<file path="src/rtl/meas_pkg.sv">
// Shared definitions for the measurement frame scheduler: packet geometry,
// result-word field positions, FSM state encoding and the packet checksum.
package meas_pkg;

    localparam int FRAME_BYTES = 7;
    localparam logic [7:0] DEF_SYNC_BYTE = 8'hA5;
    localparam int RESR_MSB = 31;
    localparam int RGS_MSB = 15;

    typedef enum logic [2:0] {
        IDLE  = 3'd0,
        LOAD  = 3'd1,
        ISSUE = 3'd2,
        HOLD  = 3'd3,
        DRAIN = 3'd4
    } state_e;

    function automatic logic [7:0] frame_checksum(input logic [7:0] ch_byte,
                                                  input logic [31:0] word);
        return ch_byte + word[31:24] + word[23:16] + word[15:8] + word[7:0];
    endfunction

endpackage

</file>
<file path="src/rtl/meas_rr_arbiter.sv">
// Round-robin arbiter: picks the first pending channel at or after the
// pointer (wrapping) and moves the pointer past each accepted grant.
module meas_rr_arbiter #(
    parameter int NUM_CH = 2,
    parameter int CH_W   = 3
) (
    input  logic              clk,
    input  logic              rst_n,
    input  logic [NUM_CH-1:0] i_pending,
    input  logic              i_advance,
    output logic [CH_W-1:0]   o_grant,
    output logic              o_grant_valid
);

    logic [CH_W-1:0] r_ptr;
    logic [CH_W:0]   w_dist;
    logic [CH_W:0]   w_best;
    logic            w_take_j;

    // Smallest wrap-around distance from the pointer wins the grant.
    always_comb begin
        o_grant       = {CH_W{1'b0}};
        o_grant_valid = 1'b0;
        w_best        = (CH_W+1)'(NUM_CH);
        w_dist        = {(CH_W+1){1'b0}};
        w_take_j      = 1'b0;
        for (int j = 0; j < NUM_CH; j++) begin
            w_dist = (CH_W'(j) >= r_ptr) ? ((CH_W+1)'(j) - {1'b0, r_ptr})
                                         : ((CH_W+1)'(j + NUM_CH) - {1'b0, r_ptr});
            w_take_j      = i_pending[j] && (w_dist < w_best);
            w_best        = w_take_j ? w_dist : w_best;
            o_grant       = w_take_j ? CH_W'(j) : o_grant;
            o_grant_valid = o_grant_valid | w_take_j;
        end
    end

    // Pointer update on an accepted grant.
    always_ff @(posedge clk) begin
        if (!rst_n) begin
            r_ptr <= {CH_W{1'b0}};
        end else if (i_advance) begin
            r_ptr <= (o_grant == CH_W'(NUM_CH-1)) ? {CH_W{1'b0}} : (o_grant + CH_W'(1));
        end else begin
            r_ptr <= r_ptr;
        end
    end

endmodule

</file>
<file path="src/rtl/meas_frame_scheduler.sv">
// Multiplexes per-channel 32-bit measurement results onto one byte-serial
// uplink as framed, checksummed 7-byte packets with round-robin fairness.
module meas_frame_scheduler
    import meas_pkg::*;
#(
    parameter int         NUM_CH    = 2,
    parameter logic [7:0] SYNC_BYTE = DEF_SYNC_BYTE,
    parameter int         CH_W      = 3
) (
    input  logic                CLOCK_50M,
    input  logic                RST_n,
    input  logic [NUM_CH-1:0]   iFrame_Valid,
    input  logic [32*NUM_CH-1:0] iFrame_Data,
    input  logic                iEnable,
    input  logic                iTx_Busy,
    output logic                oTx_Start,
    output logic [7:0]          oTx_Data,
    output logic                oBusy,
    output logic [CH_W-1:0]     oActive_Ch,
    output logic [15:0]         oOverrun_Count
);

    localparam int PKT_W = 8 * FRAME_BYTES;

    state_e            r_state;
    logic [31:0]       r_slot [NUM_CH];
    logic [NUM_CH-1:0] r_pending;
    logic [CH_W-1:0]   r_grant;
    logic [PKT_W-1:0]  r_pkt;
    logic [2:0]        r_idx;
    logic              r_tx_start;
    logic [7:0]        r_tx_data;
    logic              r_busy;
    logic [CH_W-1:0]   r_active_ch;
    logic [15:0]       r_ovr_cnt;

    logic [CH_W-1:0]   w_grant;
    logic              w_grant_valid;
    logic              w_take;
    logic              w_load;
    logic [NUM_CH-1:0] w_hit;
    logic [NUM_CH-1:0] w_pend_nxt;
    logic [31:0]       w_load_word;
    logic [3:0]        w_ovr_inc;
    logic [16:0]       w_ovr_sum;
    logic [7:0]        w_ch_byte;

    assign w_take    = (r_state == IDLE) && iEnable && w_grant_valid;
    assign w_load    = (r_state == LOAD);
    assign w_ch_byte = 8'(r_grant);
    assign w_ovr_sum = {1'b0, r_ovr_cnt} + 17'(w_ovr_inc);

    meas_rr_arbiter #(
        .NUM_CH (NUM_CH),
        .CH_W   (CH_W)
    ) u_arb (
        .clk           (CLOCK_50M),
        .rst_n         (RST_n),
        .i_pending     (r_pending),
        .i_advance     (w_take),
        .o_grant       (w_grant),
        .o_grant_valid (w_grant_valid)
    );

    // A capture landing on the slot being loaded re-arms it instead of overrunning.
    always_comb begin
        w_hit       = {NUM_CH{1'b0}};
        w_pend_nxt  = r_pending;
        w_load_word = 32'h0000_0000;
        w_ovr_inc   = 4'd0;
        for (int k = 0; k < NUM_CH; k++) begin
            w_hit[k]      = w_load && (r_grant == CH_W'(k));
            w_load_word   = w_load_word | ({32{w_hit[k]}} & r_slot[k]);
            w_pend_nxt[k] = iFrame_Valid[k] | (r_pending[k] & ~w_hit[k]);
            w_ovr_inc     = w_ovr_inc + 4'(iFrame_Valid[k] & r_pending[k] & ~w_hit[k]);
        end
    end

    // Holding slots.
    always_ff @(posedge CLOCK_50M) begin
        for (int k = 0; k < NUM_CH; k++) begin
            if (!RST_n) begin
                r_slot[k] <= 32'h0000_0000;
            end else if (iFrame_Valid[k]) begin
                r_slot[k] <= iFrame_Data[32*k +: 32];
            end else begin
                r_slot[k] <= r_slot[k];
            end
        end
    end

    // Packet FSM, pending flags and overrun counter.
    always_ff @(posedge CLOCK_50M) begin
        if (!RST_n) begin
            r_state     <= IDLE;
            r_pending   <= {NUM_CH{1'b0}};
            r_grant     <= {CH_W{1'b0}};
            r_pkt       <= {PKT_W{1'b0}};
            r_idx       <= 3'd0;
            r_tx_start  <= 1'b0;
            r_tx_data   <= 8'h00;
            r_busy      <= 1'b0;
            r_active_ch <= {CH_W{1'b0}};
            r_ovr_cnt   <= 16'h0000;
        end else begin
            r_pending  <= w_pend_nxt;
            r_ovr_cnt  <= w_ovr_sum[16] ? 16'hFFFF : w_ovr_sum[15:0];
            r_tx_start <= 1'b0;
            case (r_state)
                IDLE: begin
                    if (w_take) begin
                        r_grant <= w_grant;
                        r_state <= LOAD;
                    end else begin
                        r_state <= IDLE;
                    end
                end
                LOAD: begin
                    r_pkt <= {SYNC_BYTE, w_ch_byte,
                              w_load_word[RESR_MSB -: 8], w_load_word[RESR_MSB-8 -: 8],
                              w_load_word[RGS_MSB -: 8], w_load_word[RGS_MSB-8 -: 8],
                              frame_checksum(w_ch_byte, w_load_word)};
                    r_active_ch <= r_grant;
                    r_busy      <= 1'b1;
                    r_idx       <= 3'd0;
                    r_state     <= ISSUE;
                end
                ISSUE: begin
                    if (!iTx_Busy) begin
                        r_tx_start <= 1'b1;
                        r_tx_data  <= r_pkt[PKT_W-1 -: 8];
                        r_pkt      <= {r_pkt[PKT_W-9:0], 8'h00};
                        r_state    <= HOLD;
                    end else begin
                        r_state <= ISSUE;
                    end
                end
                // The transmitter raises busy one cycle late, so skip sampling it here.
                HOLD: begin
                    r_state <= DRAIN;
                end
                DRAIN: begin
                    if (iTx_Busy) begin
                        r_state <= DRAIN;
                    end else if (r_idx == 3'(FRAME_BYTES-1)) begin
                        r_busy  <= 1'b0;
                        r_state <= IDLE;
                    end else begin
                        r_idx   <= r_idx + 3'd1;
                        r_state <= ISSUE;
                    end
                end
                default: begin
                    r_state <= IDLE;
                end
            endcase
        end
    end

    assign oTx_Start      = r_tx_start;
    assign oTx_Data       = r_tx_data;
    assign oBusy          = r_busy;
    assign oActive_Ch     = r_active_ch;
    assign oOverrun_Count = r_ovr_cnt;

endmodule

</file>
<file path="config.mk">
export PLATFORM = ihp-sg13g2
export DESIGN_NAME = meas_frame_scheduler
export DESIGN_NICKNAME = d
export VERILOG_FILES = /design/src/rtl/meas_pkg.sv /design/src/rtl/meas_rr_arbiter.sv /design/src/rtl/meas_frame_scheduler.sv
export SDC_FILE = /design/constraint.sdc
export NUM_CORES = 1
export LEC_CHECK = 0
export BUFFER_PORTS_ARGS = -buffer_cell sg13g2_buf_2
export CAP_MARGIN = 40
export CELL_PAD_IN_SITES_DETAIL_PLACEMENT = 1
export CELL_PAD_IN_SITES_GLOBAL_PLACEMENT = 2
export CORE_MARGIN = 22
export CORE_UTILIZATION = 39
export DETAILED_ROUTE_END_ITERATION = 7
export PLACE_DENSITY = 0.81
export SLEW_MARGIN = 5
export SYNTH_ARGS = -nofsm -noshare
export SYNTH_HDL_FRONTEND = slang
export SYNTH_SLANG_ARGS = --single-unit
</file>
<file path="constraint.sdc">
create_clock -name CLOCK_50M -period 2.2 [get_ports CLOCK_50M]
set_input_delay 0.22 -clock CLOCK_50M [delete_from_list [all_inputs] [get_ports CLOCK_50M]]
set_output_delay 0.22 -clock CLOCK_50M [all_outputs]
set_load 0.02 [all_outputs]
</file>
==> results of run 1 <==
-- flip-flops by register name, indices dropped and copies added, names as in the netlist --
signal and flops:
r_slot 64, r_pkt 56, oOverrun_Count 16, oTx_Data 8, r_idx 3, r_state 3, r_pending 2, oActive_Ch 1
oBusy 1, oTx_Start 1, r_grant 1, u_arb.r_ptr 1
-- power groups by stage --
stage,Clock [W],Combinational [W],Sequential [W]
2_1_floorplan,0,0.000402,0.00412
3_3_place_gp,0,0.000581,0.00415
3_5_place_dp,0,0.000591,0.00415
4_1_cts,0.00318,0.000630,0.00412
5_1_grt,0.00331,0.000721,0.00413
6_report,0.00314,0.000643,0.00412
-- path summary, 6_finish.rpt --
| check | endpoint | slack [ps] | cells past startpoint |
|---|---|---|---|
| worst max-delay path | r_pkt[6] | 100 | 12 |
| worst min register to register | oTx_Data[6] | 290 | 2 |
| worst min-delay path | r_slot[1][9] | 20 | 3 |
| worst max register to register | r_pkt[6] | 100 | 12 |
-- cell type report --
| type | instances | area (sq um) | share of cell area (%) |
|---|---|---|---|
| clock buffer | 49 | 1504 | 7.517 |
| multi-input combinational | 713 | 7009 | 35.03 |
| clock inverter | 3 | 16.33 | 0.08160 |
| inverter | 12 | 65.32 | 0.3264 |
| timing repair buffer | 271 | 2569 | 12.84 |
| sequential | 157 | 7693 | 38.44 |
| tie | 159 | 1154 | 5.767 |
-- worst reg2reg max path: stages, from the launching register on --
cell	delay, ps
dfrbpq_2	220
buf_8	100
mux2_2	210
and3_1	120
a221oi_1	250
o21ai_1	160
and4_1	120
or4_1	210
a221oi_1	140
buf_2	150
nor2_1	60
or4_1	200
nand3_1	50
-- cells by family (layout without fill, tap and decap cells) --
logic type / count (synthesis) / count (layout) / share of synthesized area, %
AO/OA/AOI/OAI: 218 / 218 / 13.98
XOR/XNOR: 50 / 50 / 4.670
buffers and inverters: 100 / 335 / 5.406
flip-flops: 157 / 157 / 49.49
multiplexers: 30 / 30 / 3.514
other: 2 / 159 / 0.09341
AND/OR/NAND/NOR: 415 / 415 / 22.84
-- per-layer routing --
metal / routed length [um] / track usage [%] / vias to the layer above
Metal2: 19120 / 20.44 / 3482
Metal4: 1120 / 0 / 0
Metal1: - / - / 4069
Metal3: 15650 / 12.94 / 106
Metal5: 0 / 0 / -
-- stage by stage --
step	cell area, sq um	worst slack (ps)	hold slack, ps	power (W)	util, %
2_1_floorplan	16680	206.9	267.1	0.004525	-
3_3_place_gp	17760	82.31	282.8	0.004729	45.36
3_5_place_dp	17760	1.836	290.4	0.004741	45.36
4_1_cts	19800	10.23	2.070	0.007930	50.58
5_1_grt	20010	-49.00	3.098	0.008160	51.11
6_report	20010	97.40	23.97	0.007897	51.11
-- synth_stat cells (all sizes together) --
library cell,n,share of area [%]
a21o,3,0.25
a21oi,134,7.9
a221oi,28,2.6
a22oi,12,0.84
and2,9,0.54
and3,13,1.1
and4,6,0.56
buf,88,5.0
dfrbpq,157,49
inv,12,0.42
mux2,30,3.5
nand2,144,6.7
nand2b,69,4.0
nand3,33,1.9
nand3b,8,0.65
nand4,9,0.63
nor2,68,3.2
nor2b,14,0.84
nor3,25,1.5
nor4,1,0.14
o21ai,41,2.4
or2,11,0.64
or3,3,0.25
or4,2,0.19
tiehi,1,0.047
tielo,1,0.047
xnor2,36,3.4
xor2,14,1.3
-- what timing repair did --
action	CTS	global route
setup endpoints to repair	1	16
hold buffers	32	6
pin swaps	0	12
endpoints found under the hold margin	32	6
setup buffers	0	11
resized for setup	1	10
-- cells in the final DEF, fill, tap and decap left out, types with 2 or more instances in the layout --
| master | Yosys | final |
|---|---|---|
| tiehi | 1 | 157 |
| dfrbpq_1 | 157 | 156 |
| nand2_1 | 144 | 143 |
| a21oi_1 | 132 | 131 |
| buf_1 | 72 | 121 |
| buf_2 | 7 | 107 |
| nand2b_1 | 69 | 69 |
| nor2_1 | 67 | 67 |
| o21ai_1 | 41 | 41 |
| dlygate4sd3_1 | 0 | 38 |
| xnor2_1 | 36 | 36 |
| buf_8 | 3 | 36 |
| nand3_1 | 33 | 33 |
| a221oi_1 | 28 | 28 |
| mux2_1 | 29 | 26 |
| nor3_1 | 25 | 25 |
| buf_16 | 1 | 16 |
| inv_1 | 12 | 15 |
| xor2_1 | 14 | 14 |
| nor2b_1 | 13 | 13 |
| a22oi_1 | 12 | 12 |
| and3_1 | 13 | 11 |
| or2_1 | 11 | 11 |
| nand4_1 | 9 | 9 |
| and2_1 | 8 | 8 |
| nand3b_1 | 8 | 8 |
| and4_1 | 6 | 6 |
| mux2_2 | 1 | 4 |
| a21oi_2 | 2 | 3 |
| a21o_1 | 3 | 3 |
| or3_1 | 3 | 3 |
| and3_2 | 0 | 2 |
| or4_1 | 2 | 2 |
| tielo | 1 | 2 |
| buf_4 | 5 | 2 |
==> impl_metrics.env, run 1 <==
export IMPL_end_kind="flip-flop"
export IMPL_timing_critical_path_buf_inv=2
export IMPL_p_sw_share_pct=17.77
export IMPL_internal_power_w=0.006492
export IMPL_cp_startpoint="r_grant[0]"
export IMPL_power_frac_comb_pct=8.1
export IMPL_die_area_sq_um=59350
export IMPL_cts_max_level=5
export IMPL_grt_overflow_total=0
export IMPL_report_final_slew_viol_count=0
export IMPL_hold_class="in -> reg"
export IMPL_clockPowerShare_pct=39.7
export IMPL_startpoint_type="flip-flop"
export IMPL_finalWirelength_um=35890
export IMPL_clockBufferDepth=3
export IMPL_dp_hpwl_um=27860
export IMPL_first_global_vias=8419
export IMPL_stdcell_count=1364
export IMPL_routed_via_density=5.614
export IMPL_finClkSkew_ps=12.98
export IMPL_grt_total_usage_pct=8.142
export IMPL_cts_root_buf="buf_8"
export IMPL_final_hold_viol_count=0
export IMPL_synth_seq_cells=157
export IMPL_power_switching_w=0.001404
export IMPL_tritoncts="built"
export IMPL_io_pins=99
export IMPL_hp_start="iFrame_Data[41]"
export IMPL_grt_pass1_wl_um=56130
export IMPL_ys_warn_count=1
export IMPL_ys_types=37
export IMPL_antenna_found_initial=0
export IMPL_die_h_um=243.6
export IMPL_layout_drive_gt1_share_pct=12.90
export IMPL_clk_transition_reported_paths_ps=30
export IMPL_taps=0
export IMPL_diodes=0
export IMPL_worstPathRequired_ps=2450
export IMPL_vias=7657
export IMPL_drc=0
export IMPL_syn_inst=972
export IMPL_clock_latency_ps=380
export IMPL_post_drt_wl_per_cell_um=26.31
export IMPL_critPathSlowestCell="a221oi_1"
export IMPL_setup_violations_final=0
export IMPL_io_buffer_count=96
export IMPL_setup_tns_ps=0
export IMPL_cts_sinks=157
export IMPL_critical_path_cell_chain="buf_8 > mux2_2 > and3_1 > a221oi_1 > o21ai_1 > and4_1 > or4_1 > a221oi_1 > buf_2 > nor2_1 > or4_1 > nand3_1"
export IMPL_drv_fanout=1
export IMPL_dp_cells=1263
export IMPL_worst_pin_slew_ps=302.1
export IMPL_area_growth_pct=28.77
export IMPL_grt_max_degree=17
export IMPL_seq_area_frac_synth_pct=49.49
export IMPL_failed_checks="fanout limit"
export IMPL_worstSetupPathType="reg -> reg"
export IMPL_slew_headroom_pct=87.95
export IMPL_max_freq_mhz=475.6
export IMPL_dieWidth_um=243.6
export IMPL_numCtsBuffers=49
export IMPL_rows=52
export IMPL_antenna_left=0
export IMPL_critPathTopFamily="simple AND/OR/NAND/NOR gates"
export IMPL_r2r_start="r_grant[0]"
export IMPL_maxCapViolations=0
export IMPL_power_leakage_nw=1188
export IMPL_seq_power_share_pct=52.1
export IMPL_outcome="complete, but fails checks"
export IMPL_core_sq_um=39150
export IMPL_cp_arrival_ps=2360
export IMPL_syn_avg_cell_area_sq_um=15.99
export IMPL_gp_congestion=0.5184
export IMPL_min_period_ps=2103
export IMPL_detail_route_iter0_violations=317
export IMPL_syn_area_sq_um=15540
export IMPL_dr_pass1_iters=4
export IMPL_cp_max_fo=7
export IMPL_fin_crit_sh_pct=95.57
export IMPL_start_util_pct=39.69
export IMPL_vdd_drop_max_mv=5.995
export IMPL_pwr_density_cell_nw_per_um2=394.6
export IMPL_fillCellCount=2662
export IMPL_critPathMaxStageDelay_ps=250
export IMPL_nets=1433
Power figures use the tool's default switching activity.
==> run 2, diff against run 1 <==
==> constraint.sdc (replaced) <==
create_clock -name CLOCK_50M -period 2.2 [get_ports CLOCK_50M]
set_input_delay 0.44 -clock CLOCK_50M [delete_from_list [all_inputs] [get_ports CLOCK_50M]]
set_output_delay 0.44 -clock CLOCK_50M [all_outputs]
set_load 0.02 [all_outputs]
==> impl_metrics.env, run 2 (same netlist as run 1, synthesis figures left out) <==
export IMPL_outcome="complete, but fails checks"
export IMPL_failed_checks="fanout limit"
export IMPL_pwr_density_cell_nw_per_um2=399.4
export IMPL_grt_max_degree=17
export IMPL_hold_class="in -> reg"
export IMPL_core_sq_um=39150
export IMPL_diodes=0
export IMPL_grt_total_usage_pct=7.918
export IMPL_power_leakage_nw=1189
export IMPL_antenna_left=0
export IMPL_startpoint_type="flip-flop"
export IMPL_rows=52
export IMPL_cts_hold_buffers=0
export IMPL_report_final_slew_viol_count=0
export IMPL_largest_reg_flops=64
export IMPL_place_area_sq_um=17990
export IMPL_internal_power_w=0.006474
export IMPL_io_pins=99
export IMPL_fin_util_pct=50.38
export IMPL_min_period_ps=2124
export IMPL_io_buffer_count=96
export IMPL_cp_arrival_ps=2370
export IMPL_cts_max_level=5
export IMPL_drv_fanout=1
export IMPL_clockPowerShare_pct=39.9
export IMPL_layout_drive_gt1_share_pct=13.24
export IMPL_die_h_um=243.6
export IMPL_power_switching_w=0.001402
export IMPL_setup_violations_final=0
export IMPL_worstSetupPathType="reg -> reg"
export IMPL_seq_power_share_pct=52.2
export IMPL_area_growth_pct=26.92
export IMPL_largest_register="r_slot"
export IMPL_worst_pin_slew_ps=330.6
export IMPL_rsz0062_at_grt="true"
export IMPL_finalPower_w=0.007877
export IMPL_cp_max_fo=8
export IMPL_cts_root_buf="buf_8"
export IMPL_vdd_drop_max_mv=8.548
export IMPL_gp_congestion=0.5171
export IMPL_power_frac_comb_pct=7.9
export IMPL_antenna_found_initial=0
export IMPL_dp_hpwl_um=27590
export IMPL_grt_pass1_wl_um=54300
export IMPL_holdWs_ps=240.1
export IMPL_finalWirelength_um=35330
export IMPL_drc=0
export IMPL_clockBufferDepth=3
export IMPL_vias=7561
export IMPL_numCtsBuffers=49
export IMPL_max_freq_mhz=470.9
export IMPL_design_area_sq_um=19720
export IMPL_cts_sinks=157
export IMPL_fin_crit_sh_pct=96.53
export IMPL_dieWidth_um=243.6
export IMPL_nets=1429
export IMPL_grt_overflow_total=0
export IMPL_final_cell_mix="157 x tiehi, 156 x dfrbpq_1, 149 x buf_1"
export IMPL_clk_transition_reported_paths_ps=30
export IMPL_routed_via_density=5.560
export IMPL_final_hold_viol_count=0
export IMPL_maxCapViolations=0
export IMPL_clock_latency_ps=370
export IMPL_setup_ws_ps=76.26
export IMPL_taps=0
export IMPL_die_area_sq_um=59350
export IMPL_tritoncts="built"
export IMPL_detail_route_iter0_violations=290
export IMPL_p_sw_share_pct=17.80
export IMPL_post_drt_wl_per_cell_um=25.98
export IMPL_final_common_cell="tiehi"
export IMPL_finClkSkew_ps=4.655
export IMPL_first_global_vias=8241
export IMPL_worstPathRequired_ps=2450
export IMPL_post_place_ws_ps=-67.43
export IMPL_start_util_pct=39.69
export IMPL_end_kind="flip-flop"
export IMPL_dr_pass1_iters=4
export IMPL_slew_headroom_pct=86.82
==> run 2: routing by layer <==
metal / vias to the layer above / global-route usage, % / share of wire (%) / wire length [um]
Metal1: 4050 / - / - / -
Metal2: 3404 / 19.04 / 52 / 18520
Metal3: 103 / 13.16 / 45 / 15940
Metal4: 4 / 0.09675 / 2.4 / 852
Metal5: - / 0 / 0.034 / 12
==> run 2: final cells by class <==
class	count	area [sq um]
fillers	2745	19430
flip-flops and latches	157	7693
multi-input cells	713	7005
repair buffers	267	2286
clock buffers	49	1504
tie cells	159	1154
inverters	12	65.32
clock inverters	3	16.33
==> run 2: what timing repair did <==
action                                  CTS  global route
endpoints found under the setup margin    2            17
setup buffers                             2            15
pin swaps                                 3            17
gates resized for setup                   1            12
==> run 2: metrics by stage <==
stage               cells  setup TNS, ps
CTS                  1345              0
global route         1360         -791.5
global placement     1291              0
floorplan            1129              0
finish               1360              0
detailed placement   1291         -471.8
==> run 2: power groups by stage <==
stage | Clock (W) | Sequential (W) | Combinational [W]
global route | 0.00331 | 0.00412 | 0.000700
detailed placement | 0 | 0.00414 | 0.000605
global placement | 0 | 0.00414 | 0.000596
CTS | 0.00319 | 0.00411 | 0.000609
floorplan | 0 | 0.00412 | 0.000402
finish | 0.00314 | 0.00411 | 0.000623
==> run 2: worst paths after layout <==
kind | start | endpoint | slack [ps] | depth (start not counted)
worst max-delay path | r_grant[0] | r_pkt[6] | 80 | 13
worst min-delay path | iFrame_Data[11] | r_slot[0][11] | 240 | 3
worst max register to register | r_grant[0] | r_pkt[6] | 80 | 13
worst min register to register | r_pkt[54] | r_pkt[54] | 290 | 2
==> run 2: critical path: stages (launching register included) <==
cell,delay (ps)
dfrbpq_2,210
buf_8,100
mux2_2,210
buf_1,80
xnor2_1,80
mux2_1,240
or2_1,160
and4_1,110
or4_1,220
a221oi_1,150
buf_4,150
nor2_2,40
or4_1,200
nand3_1,40
==> run 3, diff against run 2 <==
--- a/config.mk
+++ b/config.mk
@@ -13,6 +13,7 @@
 export CORE_UTILIZATION = 39
 export DETAILED_ROUTE_END_ITERATION = 7
 export PLACE_DENSITY = 0.81
+export SETUP_SLACK_MARGIN = 0.5
 export SLEW_MARGIN = 5
 export SYNTH_ARGS = -nofsm -noshare
 export SYNTH_HDL_FRONTEND = slang
==> impl_metrics.env, run 3 (same netlist as run 1, synthesis figures left out) <==
export IMPL_post_drt_wl_per_cell_um=26.18
export IMPL_dieWidth_um=243.6
export IMPL_start_util_pct=39.69
export IMPL_clockBufferDepth=3
export IMPL_rows=52
export IMPL_core_sq_um=39150
export IMPL_fin_crit_sh_pct=93.45
export IMPL_dr_pass1_iters=4
export IMPL_end_kind="flip-flop"
export IMPL_taps=0
export IMPL_top_layer_used="Metal5"
export IMPL_critical_path_cell_chain="buf_8 > mux2_2 > o21ai_1 > a221oi_1 > buf_1 > o21ai_1 > a22oi_1 > or4_1 > a221oi_1 > buf_2 > nor2_2 > or4_1 > nand3_1"
export IMPL_finalPower_w=0.007908
export IMPL_routed_via_density=5.575
export IMPL_r2r_start="r_grant[0]"
export IMPL_io_buffer_count=96
export IMPL_worst_pin_slew_ps=265.9
export IMPL_power_leakage_nw=1170
export IMPL_die_area_sq_um=59350
export IMPL_first_global_vias=8363
export IMPL_numCtsBuffers=49
export IMPL_final_cell_mix="157 x tiehi, 153 x dfrbpq_1, 150 x buf_1"
export IMPL_critPathSlowestCell="or4_1"
export IMPL_vdd_drop_max_mv=9.674
export IMPL_io_pins=99
export IMPL_outcome="complete, but fails checks"
export IMPL_clk_transition_reported_paths_ps=30
export IMPL_area_growth_pct=28.31
export IMPL_seq_area_sq_um=7699
export IMPL_grt_pass1_wl_um=55670
export IMPL_post_place_ws_ps=1.562
export IMPL_slew_headroom_pct=89.39
export IMPL_clock_latency_ps=370
export IMPL_finClkSkew_ps=4.489
export IMPL_gp_congestion=0.5219
export IMPL_finalWirelength_um=35970
export IMPL_grt_overflow_total=0
export IMPL_hold_depth=3
export IMPL_die_h_um=243.6
export IMPL_drv_fanout=1
export IMPL_nets=1442
export IMPL_min_period_ps=2056
export IMPL_dr_wl_metal4_um=567
export IMPL_crit_cells=13
export IMPL_critPathMaxStageDelay_ps=240
export IMPL_max_freq_mhz=486.4
export IMPL_tritoncts="built"
export IMPL_cts_sinks=157
export IMPL_critPathTopFamily="compound AO/OA/AOI/OAI gates"
export IMPL_layout_drive_gt1_share_pct=16.01
export IMPL_rsz0062_at_grt="true"
export IMPL_cts_root_buf="buf_8"
export IMPL_maxCapViolations=0
export IMPL_drc=0
export IMPL_multi_input_area_sq_um=7102
export IMPL_largest_register="r_slot"
export IMPL_hold_path_end="r_slot[1][6]"
export IMPL_detail_route_iter0_violations=321
export IMPL_pwr_density_cell_nw_per_um2=396.6
export IMPL_rr_worst_depth=13
export IMPL_grt_max_degree=17
export IMPL_cp_max_fo=8
export IMPL_failed_checks="fanout limit"
export IMPL_worstPathRequired_ps=2450
export IMPL_cp_arrival_ps=2310
export IMPL_hp_start="iFrame_Data[38]"
export IMPL_antenna_left=0
export IMPL_grt_total_usage_pct=8.048
export IMPL_setup_ws_ps=144.0
export IMPL_hold_class="in -> reg"
export IMPL_vias=7660
export IMPL_setup_tns_ps=0
export IMPL_cts_hold_buffers=0
export IMPL_place_area_sq_um=17730
export IMPL_report_final_slew_viol_count=0
export IMPL_cts_max_level=5
export IMPL_timing_critical_path_buf_inv=3
export IMPL_fillCellCount=2746
export IMPL_r2r_slack_ps=140
export IMPL_dp_hpwl_um=27440
export IMPL_timing_rr_end="r_pkt[6]"
export IMPL_startpoint_type="flip-flop"
export IMPL_diodes=0
export IMPL_design_area_sq_um=19940
export IMPL_wl_metal3_um=15830
export IMPL_worstSetupPathType="reg -> reg"
export IMPL_antenna_found_initial=0
export IMPL_setup_violations_final=0
export IMPL_largest_reg_flops=64
export IMPL_metal2Wirelength_um=19560
export IMPL_final_common_cell="tiehi"
export IMPL_holdWs_ps=240.9
export IMPL_final_hold_viol_count=0
==> run 3: cell types whose count changed in the layout (fill, tap and decap cells not counted), moves of 3 or more <==
cell      before  now
dfrbpq_1     156  153
buf_2        109  120
mux2_2         3    8
nand2_1      143  137
nand2_2        1    7
a21oi_1      132  127
a21oi_2        2    7
mux2_1        27   22
dfrbpq_2       1    4
==> run 3: worst max path at each step <==
stage	startpoint	to	slack (ps)
global placement	r_grant[0]	r_pkt[6]	60
floorplan	r_grant[0]	r_pkt[6]	270
CTS	r_grant[0]	r_pkt[6]	160
global route	r_grant[0]	r_pkt[7]	20
detailed placement	r_state[2]	r_pkt[6]	2
finish	r_grant[0]	r_pkt[6]	140
==> run 3: metal layers <==
| layer | vias up | global-route usage, % |
|---|---|---|
| Metal1 | 4079 | - |
| Metal2 | 3516 | 20.04 |
| Metal3 | 63 | 12.92 |
| Metal4 | 2 | 0 |
| Metal5 | - | 0 |
==> run 3: tightest hold or removal path, stage by stage <==
cell,delay (ps)
buf_2,60
nand2_1,30
a21oi_1,50
==> run 3: where the power goes <==
group	total, W	switching (W)	internal [W]
Clock	0.00316	0.000998	0.00216
Combinational	0.000631	0.000364	0.000267
Sequential	0.00411	0.0000608	0.00405
Total	0.00791	0.00142	0.00648
==> run 3: cell type report <==
cell class                 count  area share [%]
sequential                   157           38.61
multi-input combinational    713           35.61
timing repair buffer         280           12.00
clock buffer                  50           7.580
tie                          159           5.787
inverter                      12          0.3276
clock inverter                 3         0.08189
==> run 3: what timing repair did <==
action | in CTS | in global routing
gates resized for setup | 20 | 41
endpoints found under the setup margin | 40 | 47
setup buffers | 32 | 28
pin swaps | 25 | 31
==> run 3: metrics by stage <==
step                      utilization [%]  cells
after global routing                50.93   1374
final                               50.93   1374
after CTS                           49.95   1346
after global placement              45.28   1261
after floorplan                         -   1129
after detailed placement            45.28   1261
